`src/rtl/countdown_timer.sv`:
```
// countdown_timer: prescaled down-counter with one-shot/periodic expiry, load and reload register.
module countdown_timer #(
    parameter int W            = 4,
    parameter int DEFAULT_LOAD = 9,
    parameter int PRESCALE     = 1
) (
    input  logic         clk,
    input  logic         rst,
    input  logic         en,
    input  logic         load,
    input  logic [W-1:0] load_val,
    input  logic         auto_reload,
    output logic [W-1:0] count,
    output logic         stop,
    output logic         expired,
    output logic         running
);
    localparam int PW = PRESCALE > 1 ? $clog2(PRESCALE) : 1;
    typedef enum logic {RUN, DONE} state_t;
    state_t         state_q;
    logic [W-1:0]   count_q, reload_q;
    logic [PW-1:0]  pcnt_q;
    logic           stop_q, expired_q;
    logic           adv, tick;
    assign adv  = state_q == RUN && en;
    assign tick = adv && pcnt_q == PW'(PRESCALE - 1);
    always_ff @(posedge clk) begin
        if (!rst) begin
            state_q   <= RUN;
            count_q   <= W'(DEFAULT_LOAD);
            reload_q  <= W'(DEFAULT_LOAD);
            pcnt_q    <= '0;
            stop_q    <= 1'b0;
            expired_q <= 1'b0;
        end else if (load) begin
            count_q   <= load_val;
            reload_q  <= load_val;
            pcnt_q    <= '0;
            expired_q <= 1'b0;
            stop_q    <= load_val == '0;
            state_q   <= load_val == '0 ? DONE : RUN;
        end else begin
            expired_q <= 1'b0;
            if (adv)
                pcnt_q <= tick ? '0 : pcnt_q + PW'(1);
            if (tick) begin
                if (count_q > W'(1)) begin
                    count_q <= count_q - W'(1);
                end else if (auto_reload) begin
                    count_q   <= reload_q;
                    expired_q <= 1'b1;
                end else begin
                    // One-shot expiry: freeze at zero until load or reset
                    count_q   <= '0;
                    stop_q    <= 1'b1;
                    expired_q <= 1'b1;
                    state_q   <= DONE;
                end
            end
        end
    end
    assign count   = count_q;
    assign stop    = stop_q;
    assign expired = expired_q;
    assign running = state_q == RUN;
endmodule

```
`config.mk`:
```
export PLATFORM = ihp-sg13g2
export DESIGN_NAME = countdown_timer
export DESIGN_NICKNAME = d
export VERILOG_FILES = /design/src/rtl/countdown_timer.sv
export SDC_FILE = /design/constraint.sdc
export NUM_CORES = 1
export LEC_CHECK = 0
export CORE_AREA = 30 30 93 96
export DETAILED_ROUTE_END_ITERATION = 10
export DIE_AREA = 0 0 123 126
export DONT_BUFFER_PORTS = 1
export SYNTH_ARGS = -nofsm -noshare
export SYNTH_HDL_FRONTEND = slang
export SYNTH_SLANG_ARGS = --single-unit
```
`constraint.sdc`:
```
create_clock -name clk -period 0.99 [get_ports clk]
set_input_delay 0.2475 -clock clk [delete_from_list [all_inputs] [get_ports clk]]
set_output_delay 0.2475 -clock clk [all_outputs]
set_load 0.02 [all_outputs]
```
* Word level (Yosys, flattened, before mapping)
Cells that the tools add are included.
** Word-level totals
- Output and inout bits :: 7
- Input port bits :: 9
- Word-level logic and storage cells :: 34
- Register bits :: 12
** Operators by class
- Equal/unequal tests :: 2
- Reductions and logical operators :: 7
- Bitwise logic cells :: 4
- Magnitude comparators :: 1
- Add/sub/neg operators :: 2
- Muxes and demuxes :: 12
** Operators with widths (number)
- 4-bit two-way mux :: 4
- 1-bit two-way mux :: 8
- 4-bit by 1-bit greater-than comparator with 1-bit output, second input constant :: 1
- 4-bit logical NOT :: 1
- 2-bit != test, second input constant :: 2
- 1-bit inverter :: 4
- 4-bit by 1-bit subtractor with 4-bit output, second input constant :: 1
- 3-bit AND reduction :: 1
- 3-bit OR reduction :: 1
- 1-bit logical AND :: 2
- 2-bit nonzero test :: 1
- 2-bit OR reduction :: 1
- 1-bit adder, second input constant :: 1

* Depth between registers and ports, before layout
Gate-level depths: netlist (run 1).
- Word-level depth :: 5
- Gate-level depth with buffers :: 5

* Least setup slack after synthesis (run 1)
Ideal clock, no wire load.
- Path kind :: reg-to-reg
- Start :: reg state_q
- End :: reg count_q[1] (netlist: count[1])
- Data required time :: 867 ps
- Library setup time :: 123 ps
- Arrival time :: 753 ps
- Slack :: 114 ps
- Stages on the path, launching flop included :: 5
- Cell sequence :: dfrbpq_1 > nand2b_2 > or2_1 > or4_1 > a21oi_1
** Between the ends
- Word-level cells in the longest chain between the ends :: 4
** Ends and longest elaborated chain
- start, declared :: RTL line 20 : state_t state_q;
- start signal, assigned :: RTL line 41 : state_q <= load_val == '0 ? DONE : RUN;
- 1-bit inverter :: RTL line 25 : assign adv = state_q == RUN && en;
- 1-bit logical AND :: RTL line 25
- 1-bit logical AND :: RTL line 26 : assign tick = adv && pcnt_q == PW'(PRESCALE - 1);
- 2-bit nonzero test (no source line)
- end signal, assigned :: RTL line 30 : count_q <= W'(DEFAULT_LOAD);
- end signal, assigned :: RTL line 36 : count_q <= load_val;
- end signal, assigned :: RTL line 48 : count_q <= count_q - W'(1);
- end, declared :: RTL line 21 : logic [W-1:0] count_q, reload_q;
No other way between the ends.
A chain may end at the register's enable or synchronous reset.

* Final worst setup path (run 1)
- Start :: reg state_q
- End :: out running
** Between the ends
- Word-level cells in the longest chain between the ends :: 1
** Ends and longest elaborated chain
- 1-bit inverter :: RTL line 65 : assign running = state_q == RUN;
- end, declared :: RTL line 16 : output logic running
No other way between the ends.

==> results of run 1 <==
[cell families after synthesis]
family / Yosys count / synth area share
AND/OR/NAND/NOR: 36 / 0.3012
multiplexers: 1 / 0.01637
buffers and inverters: 6 / 0.03437
flip-flops: 11 / 0.4861
AO/OA/AOI/OAI: 18 / 0.1555
other: 1 / 0.006547
[synthesized netlist by cell type]
library cell / count / area, sq um
nand2b_1: 3 / 27.22
inv_1: 4 / 21.77
buf_1: 1 / 7.258
a22oi_1: 1 / 10.85
or2_1: 2 / 18.14
nor4_1: 3 / 32.66
nor3_1: 3 / 27.22
nand2b_2: 1 / 14.52
and4_2: 1 / 16.33
nor2_1: 4 / 29.03
a21o_1: 2 / 25.40
mux2_1: 1 / 18.14
or3_1: 1 / 12.70
o21ai_1: 10 / 90.72
dfrbpq_1: 11 / 538.9
buf_2: 1 / 9.072
a21oi_1: 5 / 45.36
or4_2: 1 / 16.33
tiehi: 1 / 7.258
nand3_1: 5 / 45.36
or4_1: 1 / 14.52
nand2_1: 11 / 79.83
[power by group through the flow]
stage,Clock (mW),Combinational (mW),Sequential [mW]
detailed placement,0,0.0960,0.643
global route,0.176,0.108,0.635
CTS,0.163,0.0965,0.633
floorplan,0,0.0685,0.648
finish,0.156,0.0964,0.633
global placement,0,0.0956,0.643
[routing by layer]
| layer | up-vias | track usage |
|---|---|---|
| Metal1 | 291 | - |
| Metal2 | 232 | 0.04631 |
| Metal3 | 14 | 0.03602 |
| Metal4 | 0 | 0 |
| Metal5 | - | 0 |
[layout by cell type, fill, tap and decap left out, types with 4 or more instances in the layout]
master	instances
a21oi_1	5
buf_1	5
buf_2	4
dfrbpq_1	11
inv_1	5
nand2_1	11
nand3_1	5
nor2_1	4
o21ai_1	10
tiehi	11
[how the worst min path moves through the flow]
stage | to
floorplan | reload_q[1]
global placement | reload_q[1]
detailed placement | reload_q[2]
CTS | expired
global route | expired
finish | expired
[sequential cells by signal, summed over array words and instances (netlist names)]
register	cells
count	4
pcnt_q	1
reload_q	4
expired	1
state_q	1
[per-stage QoR]
| step | hold WS (ns) | instance area [sq um] | utilization | cells |
|---|---|---|---|---|
| 2_1_floorplan | 0.2799 | 1181 | - | 83 |
| 3_3_place_gp | 0.2929 | 1210 | 0.3018 | 87 |
| 3_5_place_dp | 0.2958 | 1210 | 0.3018 | 87 |
| 4_1_cts | 0.1382 | 1243 | 0.3100 | 91 |
| 5_1_grt | 0.1349 | 1243 | 0.3100 | 91 |
| 6_report | 0.1358 | 1243 | 0.3100 | 91 |
[layout make-up]
| type | instances | area (sq um) |
|---|---|---|
| multi-input combinational | 55 | 524.4 |
| clock inverter | 1 | 5.443 |
| tie | 11 | 79.83 |
| inverter | 4 | 21.77 |
| timing repair buffer | 6 | 45.36 |
| fill | 282 | 2767 |
| sequential | 11 | 538.9 |
| clock buffer | 3 | 27.22 |
==> out/results.txt, run 1 <==
final setup vio count -> 0
Int Power -> 0.7176 mW
CTS tree -> done
worst setup slack after placement -> 0.1384 ns
sequential-to-total area share from yosys stat -> 0.4861
Pwr Density -> 712.3 mW/mm^2
Final Max Slew Viols -> 0
count of final hold-check violations -> 0
Post-CTS Hold Buffers -> 0
RR Endpoint -> count[1]
Layout Nets -> 101
wire length on Metal3 -> 1100 um
clock tree buffer depth -> 2
CP max FO -> 3
initial core utilization -> 0.2765
global route total overflow -> 0
worst reg2reg setup slack -> 0.13 ns
Bufs and invs on worst path -> 2
Psw -> 0.1675 mW
H-tree depth -> 1
CP Class -> flop to output pin
post_cts resized -> 0
per-cell routed wire length -> 24.36 um
final critical-path required period -> 0.8851 ns
global-route wire length before repair -> 3355 um
CP startpoint -> state_q
WL Metal4 -> 57 um
final setup margin -> 0.1049 ns
period utilization -> 0.8940
Rel. slew slack -> 0.9210
unrepaired setup endpoints after global routing -> no
Max Clock Freq -> 1130 MHz
end of the critical path -> running
I/O pin cnt -> 16
beginning of the worst hold path -> load
Peak supply drop -> 4028 uV
hpwl dp -> 1810 um
FP Rows -> 17
Die H -> 126 um
Syn Std Cell Area -> 0.001109 sq mm
Sw Ratio -> 0.1892
Synth Register Bits -> 11
critical path arrival -> 0.64 ns
Hold Crit Depth -> 1
share of cells above drive strength 1 -> 0.07692
Leak -> 173.1 nW
critical path depth -> 2
Synth Warn # -> 1
Post-Synthesis Cells -> 73
max-fanout violation count -> 0
Reg2Reg Depth -> 4
mean post-synth cell area -> 15.19 sq um
antenna viol nets, final -> 0
Post-CTS Setup Inserts -> 0
wl on Metal2 -> 1058 um
TritonCTS Buffers -> 3
slowest CP cell -> dfrbpq_1
clock root buffer master -> buf_2
gr usage total -> 0.02030
HP Class -> input port to flop
Port Buffers -> 0
Die ar. -> 0.01550 sq mm
TAP cells -> 0
initial antenna violation count -> 0
Total Power -> 0.8853 mW
Final GP Congestion -> 0.5186
startpoint types -> flop
Fin Setup TNS -> 0 ns
Logic pwr share -> 0.109
# DRC -> 0
crit-path cells -> buf_1, inv_1
ant diodes -> 0
maximum capacitance violations -> 0
Seq pwr share -> 0.715
status -> finished, final reports clean
Via density -> 5.901
Die Width -> 123 um
CP Capture Type -> output pin
Worst-Margin Slew -> 0.1980 ns
Reg clk slew, reported paths -> 0.07 ns
area of the core -> 0.004010 sq mm
Clock power frac -> 0.176
clk sink count -> 11
Initial DRC Count -> 38
worst r2r src -> state_q
CP required -> 0.74 ns
Syn-to-layout area delta -> 12.11%
Worst-Skew Late Latency -> 0.16 ns
DR top layer -> Metal4
vias -> 537
pin count of the biggest net entering global routing -> 13
drt first pass iters -> 3
cell family with most CP delay -> buffers and inverters
total wire length -> 2217 um
crit-path max cell delay -> 0.19 ns
vias in the first global route -> 525
Distinct cells, synth -> 22
clk_skew -> 0.003437 ns
Note: power is estimated with default switching activity, not from simulation.
==> run 2, diff against run 1 <==
--- a/config.mk
+++ b/config.mk
@@ -5,10 +5,10 @@
 export SDC_FILE = /design/constraint.sdc
 export NUM_CORES = 1
 export LEC_CHECK = 0
+export BUFFER_PORTS_ARGS = -buffer_cell sg13g2_buf_2
 export CORE_AREA = 30 30 93 96
 export DETAILED_ROUTE_END_ITERATION = 10
 export DIE_AREA = 0 0 123 126
-export DONT_BUFFER_PORTS = 1
 export SYNTH_ARGS = -nofsm -noshare
 export SYNTH_HDL_FRONTEND = slang
 export SYNTH_SLANG_ARGS = --single-unit
==> run 2 against run 1 <==
Sequential share of layout area shrank 3.4 points. Worst hold slack gained 0.13 ns. Sequential cell count did not move. Sequential power about the same. Non-clock buffer count grew 11. Wire length grew 8.6%. Critical path depth grew 2. Cell count up 12%. Cell area up 8.6%.
==> out/results.txt, run 2 (synthesized netlist as in run 1, its figures left out) <==
initial antenna violation count -> 0
crit-path cells -> nand2b_2, or2_1, or4_1, a21oi_1
CTS tree -> done
most crowded layer after global routing -> Metal2
unrepaired setup endpoints after global routing -> no
Metal4 Usage GRT -> 0
Die Width -> 123 um
clock root buffer master -> buf_2
final setup margin -> 0.08975 ns
Final GP Congestion -> 0.5233
startpoint types -> flop
Total Power -> 0.9104 mW
max-fanout violation count -> 0
count of final hold-check violations -> 0
ant diodes -> 0
fin cells -> 102
most common cell after layout, fill and taps aside -> buf_2
Die H -> 126 um
hpwl dp -> 1936 um
Final Hold Slack -> 0.2667 ns
Syn-to-layout area delta -> 21.77%
Post-CTS Hold Buffers -> 0
Via density -> 5.647
final critical-path required period -> 0.9002 ns
Peak supply drop -> 2567 uV
Fin Setup TNS -> 0 ns
post_cts resized -> 0
clock tree buffer depth -> 2
Reg clk slew, reported paths -> 0.07 ns
Rel. slew slack -> 0.9187
per-cell routed wire length -> 23.61 um
slowest CP cell -> dfrbpq_1
placed cell areas -> 0.001317 sq mm
clk sink count -> 11
CP required -> 1.03 ns
# DRC -> 0
area of the core -> 0.004010 sq mm
Bufs and invs on worst path -> 0
FP Rows -> 17
worst setup slack after placement -> 0.07057 ns
initial core utilization -> 0.2765
drt first pass iters -> 4
Pwr Density -> 674.4 mW/mm^2
fin area -> 0.001350 sq mm
CP Class -> flop to flop
Finished Core Util -> 0.3367
clk_skew -> 0.008390 ns
most frequent cells in the layout -> buf_2, nand2_1, dfrbpq_1, tiehi, o21ai_1
CP max FO -> 6
Fillers -> 271
CP Capture Type -> flop
I/O pin cnt -> 16
maximum capacitance violations -> 0
share of cells above drive strength 1 -> 0.2157
Max Clock Freq -> 1111 MHz
Worst-Skew Late Latency -> 0.17 ns
Initial DRC Count -> 67
Worst-Margin Slew -> 0.2039 ns
cell count after placement -> 98
total wire length -> 2408 um
TritonCTS Buffers -> 3
vias -> 576
Die ar. -> 0.01550 sq mm
HP Class -> input port to flop
TAP cells -> 0
vias in the first global route -> 553
Metal3 Track Usage GR -> 0.03602
crit-path max cell delay -> 0.21 ns
Leak -> 169.8 nW
Layout Nets -> 112
global-route wire length before repair -> 3513 um
Final Max Slew Viols -> 0
critical path arrival -> 0.94 ns
gr usage total -> 0.02120
Post-CTS Setup Inserts -> 0
antenna viol nets, final -> 0
period utilization -> 0.9093
global route total overflow -> 0
final setup vio count -> 0
Port Buffers -> 15
Metal2 Use GR -> 0.05049
pin count of the biggest net entering global routing -> 9
cell family with most CP delay -> simple AND/OR/NAND/NOR gates
status -> finished, final reports clean
H-tree depth -> 1
==> run 2: changes by cell type in the layout (fill, tap and decap cells not counted), sizes merged <==
cell and delta:
buf +11
==> run 2: final timing paths <==
| kind | slack [ns] | endpoint | cells past startpoint | start |
|---|---|---|---|---|
| setup / recovery | 0.09 | count[1] | 4 | state_q |
| setup reg to reg | 0.09 | count[1] | 4 | state_q |
| hold reg to reg | 0.31 | reload_q[2] | 2 | reload_q[2] |
| hold / removal | 0.27 | reload_q[2] | 3 | load_val[2] |
==> run 2: worst reg2reg max path, delay by kind of cell (launching register included) <==
| family | cells | stage delay [ns] |
|---|---|---|
| simple gates | 3 | 0.50 |
| compound gates | 1 | 0.06 |
| flops | 1 | 0.21 |
==> run 2: per-layer routing <==
layer / up-vias / wire length (um) / part of all wire
Metal1: 311 / - / -
Metal2: 257 / 1196 / 0.50
Metal3: 8 / 1160 / 0.48
Metal4: 0 / 50 / 0.021
Metal5: - / 0 / 0
==> run 2: final cells by class <==
| class | count | area (sq um) | area share |
|---|---|---|---|
| flip-flops and latches | 11 | 538.9 | 0.3992 |
| multi-input cells | 55 | 524.4 | 0.3884 |
| repair buffers | 17 | 152.4 | 0.1129 |
| tie cells | 11 | 79.83 | 0.05914 |
| clock buffers | 3 | 27.22 | 0.02016 |
| inverters | 4 | 21.77 | 0.01613 |
| clock inverters | 1 | 5.443 | 0.004032 |
==> run 2: where the power goes <==
group,internal [mW],switching (mW)
registers,0.615,0.0198
clock network,0.0636,0.0895
logic,0.0522,0.0703
total,0.731,0.180
